<file path="config.mk">
export PLATFORM = ihp-sg13g2
export DESIGN_NAME = life_gen_sequencer
export DESIGN_NICKNAME = d
export VERILOG_FILES = /design/src/rtl/life_gen_sequencer.sv
export SDC_FILE = /design/constraint.sdc
export NUM_CORES = 1
export LEC_CHECK = 0
export BUFFER_PORTS_ARGS = -buffer_cell sg13g2_buf_2
export CAP_MARGIN = 20
export CORE_MARGIN = 20
export CORE_UTILIZATION = 40
export DETAILED_ROUTE_END_ITERATION = 8
export GPL_ROUTABILITY_DRIVEN = 0
export PLACE_DENSITY = 0.6
export SYNTH_ARGS = -nofsm -noshare
export SYNTH_HDL_FRONTEND = slang
export SYNTH_SLANG_ARGS = --single-unit
</file>
<file path="constraint.sdc">
create_clock -name clk_i -period 3 [get_ports clk_i]
set_input_delay 0.75 -clock clk_i [delete_from_list [all_inputs] [get_ports clk_i]]
set_output_delay 0.75 -clock clk_i [all_outputs]
set_load 0.01 [all_outputs]
</file>
<file path="src/rtl/life_gen_sequencer.sv">
// life_gen_sequencer -- one Game-of-Life generation over a WIDTH x HEIGHT grid.
//
// Reads the current generation row by row from a row RAM (1-cycle read
// latency), keeps a TOP/MID/BOT window of three rows, evaluates one cell per
// clock through a single 8-input popcount and writes each finished row to the
// next-generation row RAM.
//
// Ports:
//   clk_i          clock, rising edge
//   rst_n_i        asynchronous active-low reset
//   start_i        begin a generation (only looked at in IDLE)
//   busy_o         high from the cycle after an accepted start through DONE
//   done_o         one-cycle completion pulse
//   rd_en_o        current-gen row read strobe
//   rd_addr_o      row being read
//   rd_data_i      row data, valid the cycle after rd_en_o
//   wr_en_o        next-gen row write strobe
//   wr_addr_o      row being written
//   wr_data_o      next-gen row, bit c = column c
//   population_o   live cells in the new generation, held until next start
//
// Build option: define LIFE_TORUS_EN for a toroidal grid (edges wrap, edge rows
// really read). Without it the grid has a dead border: out-of-range rows load
// as zero with no read issued, out-of-range columns read as zero.
//
// State | meaning
// IDLE  | waiting for start_i
// FETCH | issue a row read (suppressed for out-of-range rows on a dead border)
// LOAD  | capture rd_data_i into TOP, MID or BOT
// SWEEP | evaluate one column of the MID row per cycle
// WRITE | write the finished row, slide the window down
// DONE  | one-cycle completion pulse

module life_popcount8 (
  input  logic [7:0] bits_i,
  output logic [3:0] cnt_o
);
  always_comb begin
    cnt_o = '0;
    for (int i = 0; i < 8; i++) cnt_o = cnt_o + {3'b000, bits_i[i]};
  end
endmodule

module life_gen_sequencer #(
  parameter int WIDTH  = 8,
  parameter int HEIGHT = 8,
  parameter int AW     = $clog2(HEIGHT),
  parameter int PW     = $clog2(WIDTH*HEIGHT+1)
) (
  input  logic             clk_i,
  input  logic             rst_n_i,
  input  logic             start_i,
  output logic             busy_o,
  output logic             done_o,
  output logic             rd_en_o,
  output logic [AW-1:0]    rd_addr_o,
  input  logic [WIDTH-1:0] rd_data_i,
  output logic             wr_en_o,
  output logic [AW-1:0]    wr_addr_o,
  output logic [WIDTH-1:0] wr_data_o,
  output logic [PW-1:0]    population_o
);

`ifdef LIFE_TORUS_EN
  localparam logic TORUS = 1'b1;
`else
  localparam logic TORUS = 1'b0;
`endif

  localparam int CW = $clog2(WIDTH);
  localparam logic [CW-1:0] COL_LAST = CW'(WIDTH-1);
  localparam logic [AW-1:0] ROW_LAST = AW'(HEIGHT-1);

  typedef enum logic [2:0] {S_IDLE, S_FETCH, S_LOAD, S_SWEEP, S_WRITE, S_DONE} state_t;

  state_t           state_q, state_d;
  logic [AW-1:0]    row_q, row_d;
  logic [CW-1:0]    col_q, col_d;
  logic [1:0]       slot_q, slot_d;
  logic [WIDTH-1:0] top_q, top_d, mid_q, mid_d, bot_q, bot_d;
  logic [WIDTH-1:0] next_row_q, next_row_d;
  logic [PW-1:0]    pop_q, pop_d;

  // Row wanted by the current FETCH/LOAD pair. Slot 0 is row -1, slot 1 is
  // row 0; slot 2 is always the row below the current one, which during
  // priming (row_q = 0) is row 1 and afterwards is row_q+1 (row_q has
  // already advanced in WRITE).
  logic [AW-1:0] fetch_addr;
  logic          fetch_oob;

  always_comb begin
    fetch_addr = '0;
    fetch_oob  = 1'b0;
    case (slot_q)
      2'd0: begin
        fetch_addr = ROW_LAST;
        fetch_oob  = 1'b1;
      end
      2'd1: fetch_addr = '0;
      default: begin
        if (row_q == ROW_LAST) begin
          fetch_addr = '0;
          fetch_oob  = 1'b1;
        end else begin
          fetch_addr = row_q + AW'(1);
        end
      end
    endcase
  end

  logic [CW-1:0] col_l, col_r;
  logic          keep_l, keep_r;
  logic [7:0]    nbrs;
  logic [3:0]    nbr_cnt;
  logic          alive;

  assign col_l  = (col_q == '0)       ? COL_LAST : col_q - CW'(1);
  assign col_r  = (col_q == COL_LAST) ? '0       : col_q + CW'(1);
  assign keep_l = TORUS | (col_q != '0);
  assign keep_r = TORUS | (col_q != COL_LAST);

  assign nbrs = {top_q[col_l] & keep_l, top_q[col_q], top_q[col_r] & keep_r,
                 mid_q[col_l] & keep_l,               mid_q[col_r] & keep_r,
                 bot_q[col_l] & keep_l, bot_q[col_q], bot_q[col_r] & keep_r};

  life_popcount8 u_popcount (
    .bits_i (nbrs),
    .cnt_o  (nbr_cnt)
  );

  assign alive = (nbr_cnt == 4'd3) | (mid_q[col_q] & (nbr_cnt == 4'd2));

  logic [WIDTH-1:0] load_row;

  always_comb begin
    state_d    = state_q;
    row_d      = row_q;
    col_d      = col_q;
    slot_d     = slot_q;
    top_d      = top_q;
    mid_d      = mid_q;
    bot_d      = bot_q;
    next_row_d = next_row_q;
    pop_d      = pop_q;
    load_row   = '0;
    rd_en_o    = 1'b0;
    rd_addr_o  = '0;
    wr_en_o    = 1'b0;
    done_o     = 1'b0;

    case (state_q)
      S_IDLE: begin
        if (start_i) begin
          state_d = S_FETCH;
          row_d   = '0;
          slot_d  = '0;
          pop_d   = '0;
        end
      end
      S_FETCH: begin
        rd_en_o   = TORUS | ~fetch_oob;
        rd_addr_o = fetch_addr;
        state_d   = S_LOAD;
      end
      S_LOAD: begin
        load_row = (fetch_oob & ~TORUS) ? '0 : rd_data_i;
        case (slot_q)
          2'd0:    top_d = load_row;
          2'd1:    mid_d = load_row;
          default: bot_d = load_row;
        endcase
        if (slot_q != 2'd2) begin
          slot_d  = slot_q + 2'd1;
          state_d = S_FETCH;
        end else begin
          col_d   = '0;
          state_d = S_SWEEP;
        end
      end
      S_SWEEP: begin
        next_row_d[col_q] = alive;
        pop_d = pop_q + PW'(alive);
        if (col_q == COL_LAST) state_d = S_WRITE;
        else                   col_d   = col_q + CW'(1);
      end
      S_WRITE: begin
        wr_en_o = 1'b1;
        if (row_q == ROW_LAST) begin
          state_d = S_DONE;
        end else begin
          top_d   = mid_q;
          mid_d   = bot_q;
          row_d   = row_q + AW'(1);
          state_d = S_FETCH;
        end
      end
      S_DONE: begin
        done_o  = 1'b1;
        state_d = S_IDLE;
      end
      default: state_d = S_IDLE;
    endcase
  end

  always_ff @(posedge clk_i or negedge rst_n_i) begin
    if (!rst_n_i) begin
      state_q    <= S_IDLE;
      row_q      <= '0;
      col_q      <= '0;
      slot_q     <= '0;
      top_q      <= '0;
      mid_q      <= '0;
      bot_q      <= '0;
      next_row_q <= '0;
      pop_q      <= '0;
    end else begin
      state_q    <= state_d;
      row_q      <= row_d;
      col_q      <= col_d;
      slot_q     <= slot_d;
      top_q      <= top_d;
      mid_q      <= mid_d;
      bot_q      <= bot_d;
      next_row_q <= next_row_d;
      pop_q      <= pop_d;
    end
  end

  assign busy_o       = (state_q != S_IDLE);
  assign wr_addr_o    = row_q;
  assign wr_data_o    = next_row_q;
  assign population_o = pop_q;

endmodule
</file>
==> run_results.csv, run 1 <==
group,metric,value,unit
status,run_status,"finished clean",
run,max-cap-violations,0,
cells_and_area,drive_gt1_frac,0.107,
min_path,worst_hold_start,"wr_data_o[7]",
yosys,yosysMostFrequentCell,"nand2_1",
setup_path,reg2reg_slack,0.43,ns
clock_network,postCtsSetupRepairBufs,0,
detailed_routing,detail_route.vias_per_cell,6.52,
sta,max_freq,390,MHz
detailed_routing,drt-wirelength-per-cell,24.4,um
yosys,yosysTopAreaCell,"dfrbpq_1",
clock_network,cts.root.buffer_cell,"buf_4",
power,power.leakage,0.591,uW
global_route,grt_pass1_vias,3305,
setup_path,startpoint_type,"register",
clock_network,cts.hold.buffers_added,0,
yosys,top_post_synthesis_cells_by_area,"dfrbpq_1 (37%), mux2_1 (6.7%), nand2_1 (6.4%)",
sta,rsz0062_at_grt,"false",
yosys,yosys.area.top_type_share,0.375,
min_path,holdPathEnd,"wr_data_o[7]",
floorplanning,taps,0,
floorplanning,floorplan.initialDensity,0.410,
setup_path,cp-end-kind,"register",
detailed_routing,dr_total_vias,3222,
setup_path,worst_flop_to_flop_path_endpoint,"population_o[5]",
placed_design,pre_cts_slack,0.481,ns
detailed_routing,drt-pass1-iter-count,4,
setup_path,timing.critical_path.fanout_max,8,
sta,tightest_slew,0.308,ns
yosys,synth_cells,443,
clock_network,worstSkewPairLatency,0.23,ns
global_route,grt_max_degree,9,
floorplanning,io_pins,36,
yosys,yosys_warnings,1,
placed_design,portBuffers,35,
global_route,global_route.usage.total,0.0597,
placed_design,hpwl,9.65,mm
setup_path,worstPathRequired,3.10,ns
setup_path,timing.critical_path.arrival,2.67,ns
cells_and_area,insertedDiodeCount,0,
yosys,synth.yosys.seq_area_share,0.375,
sta,setup-violations-final,0,
global_route,grt-ovfl-total,0,
floorplanning,core_region_area,0.0159,mm2
sta,final_hold_viol_count,0,
sta,timing.clock.skew,0.00611,ns
sta,fin_crit_sh,0.856,
sta,finalMaxSlewViolations,0,
detailed_routing,drtAntennaViolNets,0,
clock_network,numCtsBuffers,9,
sta,number_of_max_fanout_violations_in_the_final_report,0,
cells_and_area,number_of_nets_at_the_end_of_the_flow,501,
setup_path,worstRegToRegCells,14,
yosys,synth.lib_cells_used.distinct,35,
floorplanning,dieHeight,168,um
setup_path,criticalPathCategory,"register to register",
yosys,ys_top_cells_by_count,"nand2_1 (58), dfrbpq_1 (50), a21oi_1 (43), o21ai_1 (43), nand3_1 (33)",
detailed_routing,drc,0,
yosys,postSynthNetCount,454,
clock_network,deepest_level_of_the_cts_h_tree,3,
floorplanning,die-area,0.0282,mm2
setup_path,rr_startpoint,"col_q[2]",
yosys,average_size_of_a_mapped_cell,14.8,um2
clock_network,clkTransAtPathRegs,0.05,ns
cells_and_area,syn_to_final_growth,4.86,%
yosys,mapped_area,0.00654,mm2
min_path,min-delay-path-class,"register to register",
sta,final_critical_path_setup_slack,0.433,ns
clock_network,postCtsResizedCells,0,
floorplanning,rows,33,
sta,worst_slew_margin_rel,0.877,
min_path,worstHoldPathCells,2,
detailed_routing,totalWireLength,12.0,mm
global_route,first_pass_grt_wire_length,20.1,mm
power,power.density,499,mW/mm2
clock_network,cts_tree,"done",
detailed_routing,detail_route.iter0.violations,120,
floorplanning,die_width,168,um
clock_network,clockBufferDepth,2,
sta,finalWorstPathRequiredPeriod,2.57,ns
yosys,yosys_register_bits,50,
clock_network,clock-sinks,50,
sta,fin_setup_tns,0,ns
global_route,antenna_found_initial,0,
power,power.ir.vdd_worst,5.73,mV
yosys,ys_dominant_reg_cell,"dfrbpq_1",
==> per-stage QoR <==
step / util / cell area [um2] / total power (uW) / cells / hold WS (ns)
2_1_floorplan: - / 6540 / 2990 / 443 / 0.277
3_3_place_gp: 0.420 / 6690 / 3130 / 479 / 0.275
3_5_place_dp: 0.420 / 6690 / 3160 / 479 / 0.277
4_1_cts: 0.430 / 6850 / 3430 / 494 / 0.290
5_1_grt: 0.430 / 6850 / 3690 / 494 / 0.309
6_report: 0.430 / 6850 / 3420 / 494 / 0.288
==> sequential cells by signal (all words and copies together), names as in the netlist <==
signal and flops:
state_q 3, population_o 7, wr_data_o 8, mid_q 8
bot_q 8, slot_q 2, col_q 3, top_q 8
wr_addr_o 3
==> final cells by class <==
| type | count | area [um2] |
|---|---|---|
| clock buffers | 9 | 131 |
| clock inverters | 6 | 32.7 |
| fillers | 1005 | 9070 |
| inverters | 22 | 127 |
| multi-input cells | 336 | 3540 |
| flip-flops and latches | 50 | 2450 |
| repair buffers | 71 | 579 |
==> metal layers <==
layer / wire [um] / vias to the layer above / global-route usage
Metal2: 6440 / 1492 / 0.149
Metal4: 179 / 0 / 0
Metal3: 5420 / 47 / 0.0958
Metal1: - / 1683 / -
Metal5: 0 / - / 0
==> layout by cell type (no fill, tap or decap), drive strengths merged <==
cell	synthesis	final
xor2	1	1
a21o	6	6
nand3b	5	5
inv	22	28
xnor2	3	3
or4	5	5
and2	15	15
mux2	24	24
nand3	33	33
a221oi	3	3
mux4	8	8
nor2	32	32
buf	35	80
a22oi	10	10
and3	5	5
nor3	5	5
or3	3	3
o21ai	43	43
dfrbpq	50	50
a21oi	47	47
nand2b	11	11
nand4	4	4
and4	1	1
or2	8	8
nand2	58	58
nor2b	6	6
==> critical path, cell delays in order (launching register included) <==
cell and delay [ns]:
dfrbpq_1 0.26, buf_1 0.13, buf_1 0.18, mux2_1 0.22, mux2_1 0.12, a21oi_1 0.14
nand3_1 0.27, nand2_1 0.15, or4_1 0.13, nand4_1 0.12, a221oi_1 0.24, a21o_1 0.13
buf_1 0.16, nand3_1 0.11, a22oi_1 0.09
==> cell families (layout without fill, tap and decap cells) <==
kind of cell / count (synthesis) / count (layout) / synth area share
AOI/OAI and AO/OA: 109 / 109 / 0.163
xor gates and xnor gates: 4 / 4 / 0.00888
buffers and inverters: 57 / 108 / 0.0844
DFF: 50 / 50 / 0.375
muxes: 32 / 32 / 0.113
and+or+nand+nor: 191 / 191 / 0.256
==> worst max-delay path by stage <==
stage               slack (ns)     start  depth (start not counted)              end
finish                    0.43  col_q[2]                         14  population_o[5]
global route              0.16  col_q[2]                         14  population_o[1]
CTS                       0.45  col_q[2]                         14  population_o[5]
detailed placement        0.48  col_q[2]                         14  population_o[3]
global placement          0.54  col_q[2]                         14  population_o[1]
floorplan                 0.94  col_q[2]                         15  population_o[5]
==> power breakdown <==
part / switching, uW / total (uW) / internal [uW]
clock: 148 / 265 / 117
combinational: 980 / 1750 / 768
sequential: 187 / 1410 / 1220
No activity file was read; power rests on OpenSTA's default activity.
==> run 2: changes to the inputs <==
--- a/config.mk
+++ b/config.mk
@@ -11,7 +11,7 @@
 export CORE_UTILIZATION = 40
 export DETAILED_ROUTE_END_ITERATION = 8
 export GPL_ROUTABILITY_DRIVEN = 0
-export PLACE_DENSITY = 0.6
+export PLACE_DENSITY = 0.62
 export SYNTH_ARGS = -nofsm -noshare
 export SYNTH_HDL_FRONTEND = slang
 export SYNTH_SLANG_ARGS = --single-unit
==> constraint.sdc (replaced) <==
create_clock -name clk_i -period 2.2 [get_ports clk_i]
set_input_delay 0.55 -clock clk_i [delete_from_list [all_inputs] [get_ports clk_i]]
set_output_delay 0.55 -clock clk_i [all_outputs]
set_load 0.01 [all_outputs]
==> run 2 against run 1 <==
  * Non-clock buffer count grew 31
  * Register-to-register slack got worse by 0.32 ns
  * Hold slack better by 0.0036 ns
  * Core utilization grew 2.2 points
  * Die area is the same
  * Clock skew is 0.0063 ns higher
  * Via count up 4.8%
  * Wire length is 3.5% higher
  * First-iteration DRC count increased by 13%
  * Cell count rose by 6.3%
  * Worst setup slack worse by 0.32 ns
  * Flip-flop and latch count unchanged
  * Critical endpoint is now population_o[2]
==> run_results.csv, run 2 (same netlist as run 1, synthesis figures left out) <==
group,metric,value,unit
status,run_status,"finished clean",
clock_network,worstSkewPairLatency,0.24,ns
detailed_routing,totalWireLength,12.5,mm
setup_path,startpoint,"col_q[2]",
power,power.switching_fraction,0.374,
global_route,first_pass_grt_wire_length,20.0,mm
setup_path,cp-end-kind,"register",
sta,final_critical_path_setup_slack,0.117,ns
clock_network,clockBufferDepth,2,
global_route,grt-ovfl-total,0,
sta,final_hold_viol_count,0,
setup_path,worst_flop_to_flop_path_endpoint,"population_o[2]",
detailed_routing,drc,0,
floorplanning,die_width,168,um
setup_path,criticalPathCategory,"register to register",
sta,number_of_max_fanout_violations_in_the_final_report,0,
floorplanning,taps,0,
detailed_routing,drtAntennaViolNets,0,
clock_network,numCtsBuffers,9,
min_path,min-delay-path-class,"register to register",
sta,finalWorstPathRequiredPeriod,2.08,ns
detailed_routing,detail_route.vias_per_cell,6.43,
setup_path,reg2reg_slack,0.12,ns
sta,finalMaxSlewViolations,0,
sta,max_freq,480,MHz
setup_path,timing.critical_path.arrival,2.19,ns
power,power.ir.vdd_worst,16.1,mV
power,p_comb_frac,0.551,
run,max-cap-violations,0,
clock_network,deepest_level_of_the_cts_h_tree,3,
floorplanning,io_pins,36,
floorplanning,die-area,0.0282,mm2
cells_and_area,drive_gt1_frac,0.149,
sta,rsz0062_at_grt,"true",
cells_and_area,mostFrequentLayoutCell,"nand2_1",
global_route,grt_pass1_vias,3233,
power,power.net_switching,1870,uW
cells_and_area,layout_common_cells,"nand2_1 (57), buf_1 (52), dfrbpq_1 (47)",
clock_network,cts.hold.buffers_added,0,
sta,timing.clock.skew,0.0124,ns
detailed_routing,dr_wl_metal4,417,um
setup_path,rr_startpoint,"col_q[2]",
floorplanning,dieHeight,168,um
power,power.density,696,mW/mm2
min_path,worst_hold_start,"wr_data_o[5]",
sta,worst_hold_slack,0.292,ns
clock_network,cts_tree,"done",
detailed_routing,detail_route.iter0.violations,136,
power,sequential_fraction_of_design_power,0.375,
sta,fin_crit_sh,0.947,
detailed_routing,drt-wirelength-per-cell,23.7,um
power,power.leakage,0.578,uW
setup_path,timing.critical_path.fanout_max,8,
floorplanning,core_region_area,0.0159,mm2
cells_and_area,number_of_nets_at_the_end_of_the_flow,532,
placed_design,dpl_cell_area,0.00691,mm2
cells_and_area,insertedDiodeCount,0,
detailed_routing,wl_metal3,5.40,mm
power,post-layout-total-power,5010,uW
power,clock_group_share_of_total_power,0.073,
setup_path,worstRegToRegCells,14,
min_path,worstHoldPathCells,2,
sta,worst_slew_margin_rel,0.885,
detailed_routing,dr_total_vias,3376,
sta,fin_setup_tns,0,ns
clock_network,clkTransAtPathRegs,0.05,ns
detailed_routing,drt-pass1-iter-count,4,
placed_design,portBuffers,35,
floorplanning,floorplan.initialDensity,0.410,
setup_path,critical_path.endpoint,"population_o[2]",
cells_and_area,post-route-cell-area,0.00720,mm2
placed_design,pre_cts_slack,0.0361,ns
clock_network,clock-sinks,50,
placed_design,hpwl,9.89,mm
sta,setup-violations-final,0,
global_route,antenna_found_initial,0,
global_route,grt_max_degree,9,
power,p_int,3140,uW
floorplanning,rows,33,
detailed_routing,detail_route.wirelength.metal2,6.63,mm
cells_and_area,syn_to_final_growth,10.2,%
global_route,global_route.usage.total,0.0598,
setup_path,worstPathRequired,2.31,ns
clock_network,cts.root.buffer_cell,"buf_4",
setup_path,startpoint_type,"register",
sta,tightest_slew,0.287,ns
## run 2: layout make-up
type	count	area, um2
clock buffers	9	131
clock inverters	6	32.7
fillers	979	8720
inverters	22	129
multi-input cells	336	3560
flip-flops and latches	50	2450
repair buffers	102	900
## run 2: metrics by stage
step,utilization,std cells
2_1_floorplan,-,443
3_3_place_gp,0.434,499
3_5_place_dp,0.434,499
4_1_cts,0.444,514
5_1_grt,0.452,525
6_report,0.452,525
## run 2: power groups by stage
stage	Sequential [uW]	Combinational [uW]	Clock [uW]
6_report	1880	2770	368
5_1_grt	1920	3020	411
4_1_cts	1880	2630	376
3_5_place_dp	1900	2620	0
3_3_place_gp	1890	2570	0
2_1_floorplan	1840	2240	0
## run 2: metal layers
metal	global-route usage	vias to the layer above	part of all wire
Metal5	0	-	0.00072
Metal4	0.000647	6	0.033
Metal3	0.0919	82	0.43
Metal2	0.154	1546	0.53
Metal1	-	1742	-
## run 2: worst max-delay path, stage by stage (launching register included)
cell and delay [ns]:
dfrbpq_2 0.21, buf_8 0.09, mux2_1 0.17, mux4_1 0.25
inv_4 0.04, nand3_1 0.08, buf_1 0.09, a22oi_1 0.09
nand2b_2 0.08, or4_1 0.23, a221oi_1 0.22, a21oi_2 0.12
buf_2 0.11, o21ai_1 0.10, nand3_1 0.08
## run 2: how the worst min path moves through the flow
| stage | endpoint | slack, ns |
|---|---|---|
| 2_1_floorplan | top_q[0] | 0.28 |
| 3_3_place_gp | wr_data_o[5] | 0.28 |
| 3_5_place_dp | wr_data_o[7] | 0.28 |
| 4_1_cts | wr_data_o[7] | 0.29 |
| 5_1_grt | wr_data_o[5] | 0.32 |
| 6_report | wr_data_o[5] | 0.29 |
## run 2: timing repair
item / 4_1_cts / 5_1_grt
setup buffers: 0 / 11
resized for setup: 0 / 19
endpoints found under the setup margin: 0 / 15
==> run 3: changes to the inputs <==
==> constraint.sdc (replaced) <==
create_clock -name clk_i -period 1.7 [get_ports clk_i]
set_input_delay 0.425 -clock clk_i [delete_from_list [all_inputs] [get_ports clk_i]]
set_output_delay 0.425 -clock clk_i [all_outputs]
set_load 0.01 [all_outputs]
==> run 3 against run 2 <==
  * The flow now finishes with violations (setup timing)
  * Cell count grew 12%
  * Critical path depth did not move
  * Count of clock-buffer cells in the layout unchanged
  * Clock power increased by 29%
  * Register-to-register slack worse by 0.57 ns
  * Combinational power is 46% higher
  * Largest power group unchanged
  * Highest routed layer unchanged
==> run_results.csv, run 3 (same netlist as run 1, synthesis figures left out) <==
group,metric,value,unit
status,run_status,"finished, violations left",
status,failed_checks,"setup timing",
cells_and_area,layout_common_cells,"buf_1 (109), nand2_1 (58), buf_2 (50)",
cells_and_area,final_core_utilization,0.485,
detailed_routing,drtAntennaViolNets,0,
detailed_routing,detail_route.iter0.violations,173,
floorplanning,dieHeight,168,um
setup_path,rr_startpoint,"col_q[2]",
global_route,grt_pass1_vias,3492,
cells_and_area,number_of_fillers_in_the_final_layout,966,
power,p_comb_frac,0.583,
global_route,antenna_found_initial,0,
sta,finalMaxSlewViolations,0,
global_route,grt-ovfl-total,0,
power,p_int,4390,uW
floorplanning,core_region_area,0.0159,mm2
detailed_routing,drt-pass1-iter-count,4,
power,power.ir.vdd_worst,10.4,mV
setup_path,startpoint_type,"register",
sta,max_freq,465,MHz
placed_design,portBuffers,35,
floorplanning,floorplan.initialDensity,0.410,
placed_design,dpl_cell_area,0.00744,mm2
cells_and_area,syn_to_final_growth,18.1,%
detailed_routing,dr_total_vias,3558,
clock_network,worstSkewPairLatency,0.24,ns
setup_path,timing.critical_path.arrival,2.27,ns
clock_network,cts.hold.buffers_added,0,
clock_network,cts_tree,"done",
sta,timing.clock.skew,0.00854,ns
clock_network,cts.root.buffer_cell,"buf_4",
sta,tightest_slew,0.284,ns
global_route,grt_max_degree,9,
cells_and_area,mostFrequentLayoutCell,"buf_1",
floorplanning,die_width,168,um
sta,rsz0062_at_grt,"true",
global_route,groute.layer.metal4.usage,0,
min_path,worstHoldPathCells,2,
setup_path,worstPathRequired,1.81,ns
setup_path,cp-end-kind,"register",
sta,number_of_max_fanout_violations_in_the_final_report,0,
setup_path,timing.critical_path.fanout_max,7,
detailed_routing,detail_route.vias_per_cell,6.03,
floorplanning,io_pins,36,
run,max-cap-violations,0,
sta,setup-violations-final,15,
global_route,first_pass_grt_wire_length,21.2,mm
cells_and_area,insertedDiodeCount,0,
clock_network,clkTransAtPathRegs,0.05,ns
global_route,use_metal3,0.0949,
clock_network,clockBufferDepth,2,
cells_and_area,drive_gt1_frac,0.141,
power,power.leakage,0.548,uW
sta,worst_slew_margin_rel,0.887,
setup_path,criticalPathCategory,"register to register",
sta,fin_crit_sh,1.27,
global_route,top_usage_layer,"Metal2",
power,power.density,897,mW/mm2
cells_and_area,number_of_nets_at_the_end_of_the_flow,597,
power,power.switching_fraction,0.366,
detailed_routing,totalWireLength,13.1,mm
min_path,worst_hold_start,"wr_data_o[5]",
placed_design,hpwl,10.6,mm
floorplanning,taps,0,
sta,final_critical_path_setup_slack,-0.453,ns
placed_design,pre_cts_slack,-0.480,ns
clock_network,deepest_level_of_the_cts_h_tree,3,
global_route,global_route.usage.total,0.0633,
sta,finalWorstPathRequiredPeriod,2.15,ns
clock_network,numCtsBuffers,9,
setup_path,reg2reg_slack,-0.45,ns
floorplanning,die-area,0.0282,mm2
detailed_routing,drc,0,
sta,final_hold_viol_count,0,
power,sequential_fraction_of_design_power,0.348,
detailed_routing,drt-wirelength-per-cell,22.3,um
setup_path,worstRegToRegCells,14,
power,post-layout-total-power,6920,uW
global_route,gr-usage-metal2,0.167,
cells_and_area,post-route-cell-area,0.00772,mm2
sta,fin_setup_tns,-5.98,ns
power,power.net_switching,2540,uW
floorplanning,rows,33,
min_path,holdPathEnd,"wr_data_o[5]",
power,clock_group_share_of_total_power,0.069,
min_path,min-delay-path-class,"register to register",
clock_network,clock-sinks,50,
setup_path,worst_flop_to_flop_path_endpoint,"population_o[6]",
run 3: how the worst max path moves through the flow:
stage	to	slack [ns]	start	depth (start not counted)
3_3_place_gp	population_o[3]	-0.47	col_q[0]	13
5_1_grt	population_o[6]	-0.61	col_q[2]	14
6_report	population_o[6]	-0.45	col_q[2]	14
3_5_place_dp	wr_data_o[2]	-0.48	col_q[0]	12
4_1_cts	population_o[0]	-0.42	col_q[2]	13
2_1_floorplan	population_o[5]	-0.35	col_q[2]	15
run 3: critical path: stages (launching register included):
cell and delay, ns:
dfrbpq_2 0.23, buf_1 0.09, mux2_1 0.18, mux4_1 0.25, buf_1 0.10, xnor2_1 0.11
and3_1 0.17, buf_1 0.09, or3_1 0.07, nand3_1 0.09, a221oi_1 0.21, a21oi_2 0.12
buf_2 0.11, o21ai_1 0.11, nand3_1 0.08
run 3: repair_timing:
| item | 4_1_cts | 5_1_grt |
|---|---|---|
| cloned | 0 | 0 |
| setup buffers | 5 | 5 |
| pin swaps | 9 | 8 |
| gates resized for setup | 5 | 7 |
| endpoints found under the setup margin | 15 | 15 |
run 3: routing by layer:
metal   wire length (um)  part of all wire  vias to the layer above
Metal1                 -                 -                     1875
Metal2              7250              0.55                     1618
Metal3              5470              0.42                       59
Metal4               380             0.029                        6
Metal5                32            0.0024                        -
run 3: per-stage QoR:
step / hold WS [ns] / instances
after floorplan: 0.277 / 443
after global placement: 0.281 / 565
after detailed placement: 0.283 / 565
after CTS: 0.297 / 585
after global routing: 0.322 / 590
final: 0.295 / 590
run 3: power by group through the flow:
stage / logic, uW / clock network (uW) / registers [uW]
finish: 4040 / 475 / 2410
global route: 4430 / 531 / 2460
CTS: 3860 / 495 / 2420
detailed placement: 3810 / 0 / 2440
global placement: 3710 / 0 / 2440
floorplan: 2910 / 0 / 2380
run 3: final cells by class:
class | instances | area (um2) | share of cell area
clock buffers | 9 | 131 | 0.0169
clock inverters | 6 | 32.7 | 0.00423
inverters | 22 | 127 | 0.0165
multi-input cells | 336 | 3550 | 0.460
flip-flops and latches | 50 | 2450 | 0.318
repair buffers | 167 | 1420 | 0.184
